===== src/rtl/ball_hit_tracker_pkg.sv =====
// Shared types and constants for the ball hit tracker and its collision helpers.
// States, playfield geometry, parameter defaults and an unsigned abs-difference helper.
package ball_hit_tracker_pkg;

    typedef enum logic [1:0] {
        PLAY     = 2'd0,
        HIT      = 2'd1,
        COOLDOWN = 2'd2,
        OVER     = 2'd3
    } state_t;

    localparam int SCREEN_W = 96;
    localparam int SCREEN_H = 64;
    localparam int X_W      = 7;
    localparam int Y_W      = 6;

    localparam int LIVES_DEF      = 3;
    localparam int HIT_R_DEF      = 2;
    localparam int COOL_TICKS_DEF = 30;

    // Coordinates are widened to 8 bits first, so the difference never wraps.
    function automatic logic [7:0] abs_diff8(input logic [7:0] a, input logic [7:0] b);
        return (a >= b) ? (a - b) : (b - a);
    endfunction

endpackage


===== src/rtl/hit_box_cmp.sv =====
// Combinational square hit-box test: overlap when |dx|<=HIT_R and |dy|<=HIT_R.
// Zero latency; pure logic, no handshake.
module hit_box_cmp
    import ball_hit_tracker_pkg::*;
#(
    parameter int HIT_R = HIT_R_DEF
) (
    input  logic [X_W-1:0] a_x_i,
    input  logic [Y_W-1:0] a_y_i,
    input  logic [X_W-1:0] b_x_i,
    input  logic [Y_W-1:0] b_y_i,
    output logic           overlap_o
);

    logic [7:0] dx;
    logic [7:0] dy;

    assign dx        = abs_diff8(8'(a_x_i), 8'(b_x_i));
    assign dy        = abs_diff8(8'(a_y_i), 8'(b_y_i));
    assign overlap_o = (dx <= 8'(HIT_R)) && (dy <= 8'(HIT_R));

endmodule


===== src/rtl/ball_hit_tracker.sv =====
// Lives/score tracker: tick-sampled ball vs player hit test, respawn pulse, cooldown window.
// Hit on tick N shows HIT, respawn and decremented lives at N+1. HIT_BLINK_EN enables sprite blink.
module ball_hit_tracker
    import ball_hit_tracker_pkg::*;
#(
    parameter int LIVES      = LIVES_DEF,
    parameter int HIT_R      = HIT_R_DEF,
    parameter int COOL_TICKS = COOL_TICKS_DEF,
    parameter int SCORE_W    = 16
) (
    input  logic               clk,
    input  logic               clr,
    input  logic               tick,
    input  logic [X_W-1:0]     ball_x,
    input  logic [Y_W-1:0]     ball_y,
    input  logic [X_W-1:0]     player_x,
    input  logic [Y_W-1:0]     player_y,
    output logic               respawn,
    output logic [2:0]         lives,
    output logic [SCORE_W-1:0] score,
    output logic               invuln,
    output logic               game_over,
    output logic               blink
);

    state_t             state_q;
    logic [2:0]         lives_q;
    logic [SCORE_W-1:0] score_q;
    logic [SCORE_W-1:0] score_d;
    logic [7:0]         cool_cnt_q;
    logic               respawn_q;
    logic               invuln_q;
    logic               game_over_q;
    logic               overlap;

    hit_box_cmp #(.HIT_R(HIT_R)) u_hit_box (
        .a_x_i    (ball_x),
        .a_y_i    (ball_y),
        .b_x_i    (player_x),
        .b_y_i    (player_y),
        .overlap_o(overlap)
    );

    assign score_d = (score_q == {SCORE_W{1'b1}}) ? score_q : score_q + 1'b1;

    always_ff @(posedge clk) begin
        if (clr) begin
            state_q     <= PLAY;
            lives_q     <= 3'(LIVES);
            score_q     <= '0;
            cool_cnt_q  <= '0;
            respawn_q   <= 1'b0;
            invuln_q    <= 1'b0;
            game_over_q <= 1'b0;
        end else begin
            respawn_q <= 1'b0;
            case (state_q)
                PLAY: begin
                    if (tick) begin
                        if (!overlap) begin
                            score_q <= score_d;
                        end else if (lives_q > 3'd1) begin
                            lives_q   <= lives_q - 3'd1;
                            state_q   <= HIT;
                            respawn_q <= 1'b1;
                            invuln_q  <= 1'b1;
                        end else begin
                            // Last life: straight to OVER, the ball is not respawned.
                            lives_q     <= 3'd0;
                            state_q     <= OVER;
                            game_over_q <= 1'b1;
                        end
                    end
                end
                HIT: begin
                    cool_cnt_q <= 8'(COOL_TICKS);
                    state_q    <= COOLDOWN;
                end
                COOLDOWN: begin
                    if (tick) begin
                        cool_cnt_q <= cool_cnt_q - 8'd1;
                        if (cool_cnt_q == 8'd1) begin
                            state_q  <= PLAY;
                            invuln_q <= 1'b0;
                        end
                    end
                end
                default: ;
            endcase
        end
    end

`ifdef HIT_BLINK_EN
    logic blink_q;

    always_ff @(posedge clk) begin
        if (clr) begin
            blink_q <= 1'b1;
        end else begin
            case (state_q)
                PLAY: begin
                    if (tick && overlap) begin
                        blink_q <= 1'b0;
                    end else begin
                        blink_q <= 1'b1;
                    end
                end
                COOLDOWN: begin
                    if (tick) begin
                        blink_q <= (cool_cnt_q == 8'd1) ? 1'b1 : ~blink_q;
                    end
                end
                OVER:    blink_q <= 1'b0;
                default: ;
            endcase
        end
    end

    assign blink = blink_q;
`else
    assign blink = 1'b1;
`endif

    assign respawn   = respawn_q;
    assign lives     = lives_q;
    assign score     = score_q;
    assign invuln    = invuln_q;
    assign game_over = game_over_q;

endmodule

===== config.mk =====
export PLATFORM = asap7
export DESIGN_NAME = ball_hit_tracker
export DESIGN_NICKNAME = d
export VERILOG_FILES = /design/src/rtl/ball_hit_tracker_pkg.sv /design/src/rtl/hit_box_cmp.sv /design/src/rtl/ball_hit_tracker.sv
export SDC_FILE = /design/constraint.sdc
export NUM_CORES = 1
export LEC_CHECK = 0
export ABC_AREA = 1
export BUFFER_PORTS_ARGS = -buffer_cell BUFx2_ASAP7_75t_R
export CORE_MARGIN = 1
export CORE_UTILIZATION = 64
export CORNER = BC
export DETAILED_ROUTE_END_ITERATION = 8
export PLACE_DENSITY_LB_ADDON = 0.12
export RECOVER_POWER = 25
export SYNTH_ARGS = -nofsm -noshare
export SYNTH_HDL_FRONTEND = slang
export SYNTH_HIERARCHICAL = 1
export SYNTH_MINIMUM_KEEP_SIZE = 0
export SYNTH_SLANG_ARGS = --single-unit
export TNS_END_PERCENT = 50

===== constraint.sdc =====
# times in ps, capacitances in fF
create_clock -name clk -period 1000 [get_ports clk]
set_clock_uncertainty 15 [all_clocks]
set_input_delay 200 -clock clk [delete_from_list [all_inputs] [get_ports clk]]
set_output_delay 200 -clock clk [all_outputs]
set_load 2 [all_outputs]

### Word level (Yosys, flattened, before mapping)

Index checks and enable logic that the tools add are counted.

* logic and storage cells: 63
* output and inout port bits: 23
* register bits after elaboration: 32
* input bits: 29

* magnitude comparators: 5
* bitwise gates (word level): 5
* multiplexer cells: 18
* eq/ne operators: 9
* add/sub/neg operators: 7
* reductions and logical operators: 12

Operators by type and width (number)
* $mux 8: 3
* $add 16x1->16 const B: 1
* $eq 16x16->1 const B: 1
* $le 8x2->1 const B: 2
* $pmux 8 s2: 1
* $sub 7x7->8: 2
* $sub 6x6->7: 2
* $mux 2: 5
* $ne 2x2->1 const B: 5
* $eq 8x1->1 const B: 1
* $reduce_and 4->1: 2
* $sub 8x1->8 const B: 1
* $ge 7x7->1: 1
* $ge 6x6->1: 1
* $mux 1: 6
* $pmux 2 s3: 1
* $reduce_and 6->1: 1
* $not 1->1: 5
* $reduce_and 5->1: 1
* $reduce_bool 2->1: 2
* $reduce_or 4->1: 1
* $gt 3x1->1 const B: 1
* $mux 3: 1
* $reduce_and 3->1: 1
* 8 further kinds: 8

### Longest topological paths before layout

Gate-level depths: netlist of the first run.

* depth after elaboration: 7
* mapped depth: 20
* mapped depth without buffers: 19

### By module

The synthesis of the first run kept the hierarchy.

By module, submodules not included
* ball_hit_tracker: area each 28.241 µm², times used 1, sequential area each 9.331 µm², cells each 239
* hit_box_cmp: area each 22.905 µm², times used 1, sequential area each 0.000 µm², cells each 237

### Worst setup path before layout of the first run

OpenSTA, ideal clock, no wires.

* path type: input port to flip-flop
* from: input player_x[5]
* to: register score_q[0], in the netlist score[0]
* data arrival time: 486.8 ps
* buffers on the path: 2
* path slack: 482.8 ps
* stages on the path: 19
* data required time: 969.6 ps
* library setup time: 15.4 ps
* cell sequence: BUFx6f -> XOR2x2 -> NOR2x2 -> AOI21x1 -> NAND2x2 -> NOR2x2 -> OAI21x1 -> NAND2x1 -> NAND2x1 -> NOR2x1 -> NAND2x1 -> NOR2x1 -> INVx1 -> AND4x2 -> INVx1 -> AOI21x1 -> BUFx6f -> OAI21x1 -> NOR2x2

* longest elaborated chain between the ends: 6
* elaborated cells between the ends (all ways): 8
* classes of those cells: 2 x add/sub; 2 x order compare; 1 x mux; 1 x bitwise; 2 x reduce/logical

RTL lines
* start: declaration: RTL line ball_hit_tracker.sv:16 `input logic [X_W-1:0] player_x,`
* $sub 7x7->8 or $ge 7x7->1 (tied branches): RTL line ball_hit_tracker_pkg.sv:23 `return (a >= b) ? (a - b) : (b - a);`
* $mux 8 (*): RTL line ball_hit_tracker_pkg.sv:23
* $le 8x2->1 (*): RTL line hit_box_cmp.sv:20 `assign overlap_o = (dx <= 8'(HIT_R)) && (dy <= 8'(HIT_R));`
* $logic_and 1x1->1 (*): RTL line hit_box_cmp.sv:20
* net overlap: RTL line ball_hit_tracker.sv:34 `logic overlap;`
* $not 1->1 (no line) (*)
* $reduce_and 4->1 (no line) (*)
* end signal: assignment: RTL line ball_hit_tracker.sv:61 `score_q <= score_d;`
* end: declaration: RTL line ball_hit_tracker.sv:28 `logic [SCORE_W-1:0] score_q;`

Mark *: on every way through the listed nets, which the timed path passes. The rest lies on a longest branch.
A chain may end at the register's enable or synchronous reset.

### Worst setup path in the final report of the first run

* from: input ball_x[2]
* to: register score_q[14], in the netlist score[14]

* longest elaborated chain between the ends: 6
* elaborated cells between the ends (all ways): 8
* classes of those cells: 2 x add/sub; 2 x order compare; 1 x mux; 1 x bitwise; 2 x reduce/logical

RTL lines
* start: declaration: RTL line ball_hit_tracker.sv:14 `input logic [X_W-1:0] ball_x,`
* $sub 7x7->8 or $ge 7x7->1 (tied branches): RTL line ball_hit_tracker_pkg.sv:23
* $mux 8 (*): RTL line ball_hit_tracker_pkg.sv:23
* $le 8x2->1 (*): RTL line hit_box_cmp.sv:20
* $logic_and 1x1->1 (*): RTL line hit_box_cmp.sv:20
* net overlap: RTL line ball_hit_tracker.sv:34
* $not 1->1 (no line) (*)
* $reduce_and 4->1 (no line) (*)

Marks and branches as above.

==> results_dict.tcl, run 1 <==
set metrics [dict create \
    reg2regPathDepth 6 \
    clk_latency_ps 38 \
    rsz0062_at_grt "no" \
    grt_pass1_vias 3624 \
    cts_root_buf "BUFx2" \
    period_share 0.5161 \
    worstSetupStartpoint "ball_x[2]" \
    path_cells "BUFx2, INVx2, NAND2x1, INVx1, AOI21x1, NAND2x2, NAND2x2, NOR2x2, OAI21x1, NAND2x1, NAND2x1, NOR2x1, NAND2x1, NOR2x1, INVx1, AND4x2, INVx1, AOI21x1, AOI21x1, NOR2x2" \
    hpwl_um 726.3 \
    first_pass_iters 5 \
    yosysSeqAreaShare 0.1824 \
    dieArea_um2 119.7 \
    status "completed" \
    wl_m3_um 436 \
    clk_pin_slew_ps 23 \
    grtUsageTotal 0.08966 \
    synth_fp_nets 505 \
    leakage_uw 0.03530 \
    hold_class "reg -> reg" \
    wl_m2_um 318 \
    postCtsSetupRepairBufs 0 \
    fin_nets 553 \
    post_cts_resized 0 \
    drt-total-wl_um 826 \
    cts.hold.buffers_added 0 \
    avgSynthCellArea_um2 0.1075 \
    gp_congestion 0.5243 \
    num_rows 32 \
    vias 3662 \
    syn_to_final_growth_pct 10.20 \
    cap_violations 0 \
    crit_fanout 15 \
    end_kind "register" \
    cts_buffer_depth 2 \
    finalSetupTns_ps 0 \
    min_period_ps 516.1 \
    die_w_um 10.94 \
    hold_depth 1 \
    min_from "score[15]" \
    grt_pass1_wl_um 1474 \
    diodes 0 \
    max_stage_delay_ps 53 \
    ir_worst_vdd_mv 0.7362 \
    slew_violations 0 \
    arrival_ps 529 \
    startpoint_type "input pin" \
    ys_seq_elements 32 \
    pin_count 52 \
    max_freq_mhz 1938 \
    postRouteAntennaNets 0 \
    core_um2 76.98 \
    drive_gt1_frac 0.2381 \
    fillers 462 \
    cts.sinks 32 \
    r2r_start "score[0]" \
    timing.hold.ws_ps 21.61 \
    hold_path_end "score[15]" \
    slowest_stage "AOI21x1" \
    synth_cells 476 \
    gr-total-overflow 0 \
    crit_type "in -> reg" \
    reg2reg_slack_ps 769 \
    route.m4.wl_um 48 \
    syn_area_um2 51.15 \
    reg2reg_to "score[14]" \
    remaining_drc_errors 0 \
    hold_viol_final 0 \
    yosysUniqueCellTypes 27 \
    numPortBuffers 50 \
    tightest_slew_ps 156.0 \
    synth_warnings 33 \
    die_h_um 10.94 \
    setup_viol 0 \
    max-slew-margin-rel 0.5124 \
    cts_buffers 5 \
    grt_max_degree 20 \
    drt_iter0_drc 80 \
    cts_tree "done" \
    cp.required_ps 1013 \
    cp_common_cell "NAND2x1" \
    wl_per_cell_um 1.402 \
    cts_max_level 2 \
    start_util 0.6644 \
    via_per_inst 6.217 \
    power_density_mw_per_mm2 2378 \
]
-- sequential cells by signal, summed over array words and instances (netlist names) --
| name | cells |
|---|---|
| cool_cnt_q | 8 |
| state_q | 2 |
| invuln | 1 |
| respawn | 1 |
| lives | 3 |
| game_over | 1 |
| score | 16 |
-- cell families after synthesis --
group           synth area share
buf+inv                  0.09208
compound gates            0.2491
flops                     0.1824
fa+ha+maj                0.01539
other cells            0.0008552
xor+xnor                 0.05958
simple gates              0.4005
-- placed cells by master (no fill, tap or decap), drive strengths merged --
master,n
DFFHQN,32
OA21,8
BUF,57
XNOR2,7
XOR2,12
AO31,1
INV,85
AOI21,54
TIEHI,1
OR2,2
NOR3,3
MAJ,6
NAND3,12
NOR2,85
AND2,13
OA211,2
OR4,1
NAND2,83
AND3,11
AO21,7
AND4,4
OAI21,39
-- cells in the mapped netlist --
library cell / instances / area share
INVx2: 6 / 0.0068
NAND3x1: 12 / 0.038
XOR2x2: 12 / 0.038
OR4x1: 1 / 0.0020
AO21x1: 7 / 0.012
AND4x2: 1 / 0.0023
DFFHQNx1: 32 / 0.18
BUFx6f: 4 / 0.011
OR2x2: 2 / 0.0034
OA21x2: 8 / 0.016
AND4x1: 3 / 0.0060
BUFx2: 5 / 0.0071
MAJx2: 6 / 0.015
AO31x2: 1 / 0.0046
NOR2x1: 79 / 0.14
NOR2x2: 6 / 0.017
NAND2x2: 4 / 0.011
NOR3x1: 3 / 0.0094
NAND2x1: 79 / 0.14
OAI21x1: 39 / 0.089
TIEHIx1: 1 / 0.00086
XNOR2x2: 7 / 0.022
AOI21x1: 54 / 0.12
AND2x2: 13 / 0.022
INVx1: 78 / 0.067
OA211x2: 2 / 0.0046
AND3x1: 11 / 0.019
-- critical path, delay by kind of cell --
| family | cells | cell delay (ps) |
|---|---|---|
| and+or+nand+nor | 11 | 162 |
| AOI/OAI and AO/OA | 4 | 108 |
| buffers and inverters | 5 | 54 |
-- per-layer routing --
metal / part of all wire / vias up / global-route usage
M5: 0.028 / 0 / 0.02381
M7: 0 / - / 0
M4: 0.058 / 24 / 0.02127
M1: - / 1584 / -
M3: 0.53 / 114 / 0.1955
M2: 0.38 / 1940 / 0.1904
M6: 0 / 0 / 0
-- cell type report --
type | instances | area (µm²) | share of cell area
Tie cell | 1 | 0.04374 | 0.0007760
Timing Repair Buffer | 50 | 3.645 | 0.06467
Inverter | 84 | 3.747 | 0.06648
Clock inverter | 1 | 0.07290 | 0.001293
Clock buffer | 7 | 0.5978 | 0.01061
Tap cell | 64 | 1.866 | 0.03311
Sequential cell | 32 | 9.331 | 0.1655
Multi-Input combinational cell | 350 | 37.06 | 0.6575
-- where the power goes --
part	total [µW]	switching, µW	leakage, µW	internal (µW)
Clock	29.3	17.2	0.000440	12.0
Sequential	49.4	0.741	0.00519	48.7
Combinational	55.3	34.7	0.0297	20.6
-- how the worst max path moves through the flow --
stage,endpoint,cells after the start,slack [ps]
after detailed placement,score[14],20,443
after global placement,score[13],20,451
after global routing,score[6],19,471
final,score[14],20,484
after CTS,score[14],20,486
after floorplan,score[0],19,483
-- stage by stage --
stage / instance area, µm² / power (µW) / cells / util / worst slack (ps)
detailed placement: 55.71 / 106.8 / 581 / 0.7237 / 443.1
floorplan: 51.15 / 99.66 / 476 / - / 482.8
CTS: 56.38 / 134.5 / 589 / 0.7324 / 486.0
global route: 56.37 / 138.4 / 589 / 0.7322 / 470.9
global placement: 55.71 / 106.1 / 581 / 0.7237 / 450.6
finish: 56.37 / 134.0 / 589 / 0.7322 / 483.9
(Power assumes the default switching activity.)
==> run 2, diff against run 1 <==
--- a/config.mk
+++ b/config.mk
@@ -8,7 +8,7 @@
 export ABC_AREA = 1
 export BUFFER_PORTS_ARGS = -buffer_cell BUFx2_ASAP7_75t_R
 export CORE_MARGIN = 1
-export CORE_UTILIZATION = 64
+export CORE_UTILIZATION = 54
 export CORNER = BC
 export DETAILED_ROUTE_END_ITERATION = 8
 export PLACE_DENSITY_LB_ADDON = 0.12
==> constraint.sdc (replaced) <==
# times in ps, capacitances in fF
create_clock -name clk -period 440 [get_ports clk]
set_clock_uncertainty 15 [all_clocks]
set_input_delay 88 -clock clk [delete_from_list [all_inputs] [get_ports clk]]
set_output_delay 88 -clock clk [all_outputs]
set_load 2 [all_outputs]
==> run 2 against run 1 <==
  * Global-route usage shrank 0.89 points
  * Clock power increased by 130%
  * Register-to-register slack got worse by 550 ps
  * Utilization decreased by 11 points
  * Sequential cell count did not move
  * Via count is 1.3% higher
  * Combinational power increased by 130%
  * Critical path type unchanged
  * Sequential share of layout area shrank 0.11 points
  * Total power is 130% higher
  * Critical path depth stayed put
==> results_dict.tcl, run 2 (synthesis results as in run 1) <==
set metrics [dict create \
    status "completed" \
    core_um2 91.34 \
    slew_violations 0 \
    cap_violations 0 \
    reg2reg_to "cool_cnt_q[3]" \
    min_from "score[15]" \
    die_h_um 11.73 \
    final_common_cell "INVx1" \
    vias 3708 \
    drt_iter0_drc 55 \
    p_seq_frac 0.366 \
    first_pass_iters 3 \
    grt_pass1_wl_um 1496 \
    path_cells "BUFx2, INVx2, NAND2x1, AOI21x1, AOI21x1, NAND2x2, NOR2x2, OAI21x1, NAND2x1, NAND2x1, NOR2x1, NAND2x1, NOR2x1, INVx1, AND4x2, INVx1, AOI21x1, BUFx6f, NAND2x1, AOI21x1" \
    cts_tree "done" \
    grt_pass1_vias 3630 \
    min_period_ps 375.2 \
    clk_pin_slew_ps 24 \
    cts_max_level 2 \
    reg2regPathDepth 6 \
    power_density_mw_per_mm2 5406 \
    via_per_inst 6.211 \
    cts_root_buf "BUFx2" \
    cp_common_cell "NAND2x1" \
    p_int_uw 185.7 \
    largest_reg_flops 16 \
    wl_per_cell_um 1.442 \
    clk_latency_ps 38 \
    setup_viol 0 \
    postCtsSetupRepairBufs 0 \
    worstSetupStartpoint "player_x[4]" \
    leakage_uw 0.03547 \
    max-slew-margin-rel 0.5148 \
    switching_share 0.3948 \
    grtUsageTotal 0.08075 \
    hold_viol_final 0 \
    gp_congestion 0.5352 \
    diodes 0 \
    crit_fanout 15 \
    cts_buffer_depth 2 \
    period_share 0.8526 \
    pwr-share-comb 0.412 \
    startpoint_type "input pin" \
    start_util 0.5599 \
    slowest_stage "AOI21x1" \
    arrival_ps 386 \
    gr-total-overflow 0 \
    ir_worst_vdd_mv 2.497 \
    max_freq_mhz 2666 \
    pin_count 52 \
    fin_nets 555 \
    crit_type "in -> reg" \
    cp.required_ps 451 \
    drt-total-wl_um 861 \
    dieArea_um2 137.6 \
    finalSetupTns_ps 0 \
    cts_buffers 5 \
    fin_util 0.6214 \
    clkPwrFrac 0.221 \
    crit_end "score[5]" \
    postRouteAntennaNets 0 \
    post_cts_resized 0 \
    grt_max_degree 20 \
    remaining_drc_errors 0 \
    max_stage_delay_ps 36 \
    hold_class "reg -> reg" \
    end_kind "register" \
    tightest_slew_ps 155.3 \
    reg2reg_slack_ps 218 \
    final_cell_mix "INVx1, NAND2x1, NOR2x1, BUFx2, AOI21x1" \
    numPortBuffers 50 \
    hpwl_um 738.9 \
    p_switching_uw 121.1 \
    syn_to_final_growth_pct 10.97 \
    num_rows 35 \
    die_w_um 11.73 \
    drive_gt1_frac 0.2391 \
    rsz0062_at_grt "no" \
    cts.sinks 32 \
    cts.hold.buffers_added 0 \
    r2r_start "state_q[1]" \
]
[run 2: changes by cell type in the layout (fill, tap and decap cells not counted)]
cell and change:
INVx1 +1, BUFx3 +1, INVx2 -1, BUFx6f +1
[run 2: per-layer routing]
| layer | GRT usage | wire (µm) |
|---|---|---|
| M2 | 0.1683 | 331 |
| M3 | 0.1773 | 444 |
| M4 | 0.01705 | 55 |
| M5 | 0.02617 | 29 |
| M6 | 0 | 0 |
| M7 | 0 | 0 |
[run 2: per-stage QoR]
stage / instances / total power (µW) / worst slack, ps / cell area, µm² / hold slack [ps]
floorplan: 476 / 226.5 / 34.79 / 51.15 / 20.35
global placement: 589 / 242.6 / 28.80 / 56.12 / 21.29
detailed placement: 589 / 243.7 / 24.29 / 56.12 / 21.74
CTS: 597 / 308.0 / 67.07 / 56.79 / 22.73
global route: 597 / 317.6 / 52.30 / 56.76 / 24.19
finish: 597 / 306.8 / 64.84 / 56.76 / 22.82
[run 2: cell type report]
cell class	instances	area, µm²
clock buffer	7	0.5978
clock inverter	1	0.07290
fill	537	34.58
inverter	84	3.732
multi-input combinational	350	37.06
sequential	32	9.331
tap	70	2.041
tie	1	0.04374
timing repair buffer	52	3.878
[run 2: how the worst min path moves through the flow]
stage                            to  slack [ps]  cells after the start
after floorplan           score[15]          20                      1
after global placement    score[15]          21                      1
after detailed placement  score[15]          22                      1
after CTS                 score[15]          23                      1
after global routing      score[15]          24                      1
final                     score[15]          23                      1
[run 2: power by group through the flow]
stage | Clock [µW] | Combinational [µW] | Sequential [µW]
2_1_floorplan | 0 | 110 | 117
3_3_place_gp | 0 | 126 | 117
3_5_place_dp | 0 | 127 | 117
4_1_cts | 68.7 | 127 | 112
5_1_grt | 72.2 | 133 | 112
6_report | 67.9 | 127 | 112
[run 2: critical path, delay by kind of cell]
family | cells | cell delay, ps
AO/OA/AOI/OAI | 5 | 85
buffers and inverters | 5 | 63
AND/OR/NAND/NOR | 10 | 143
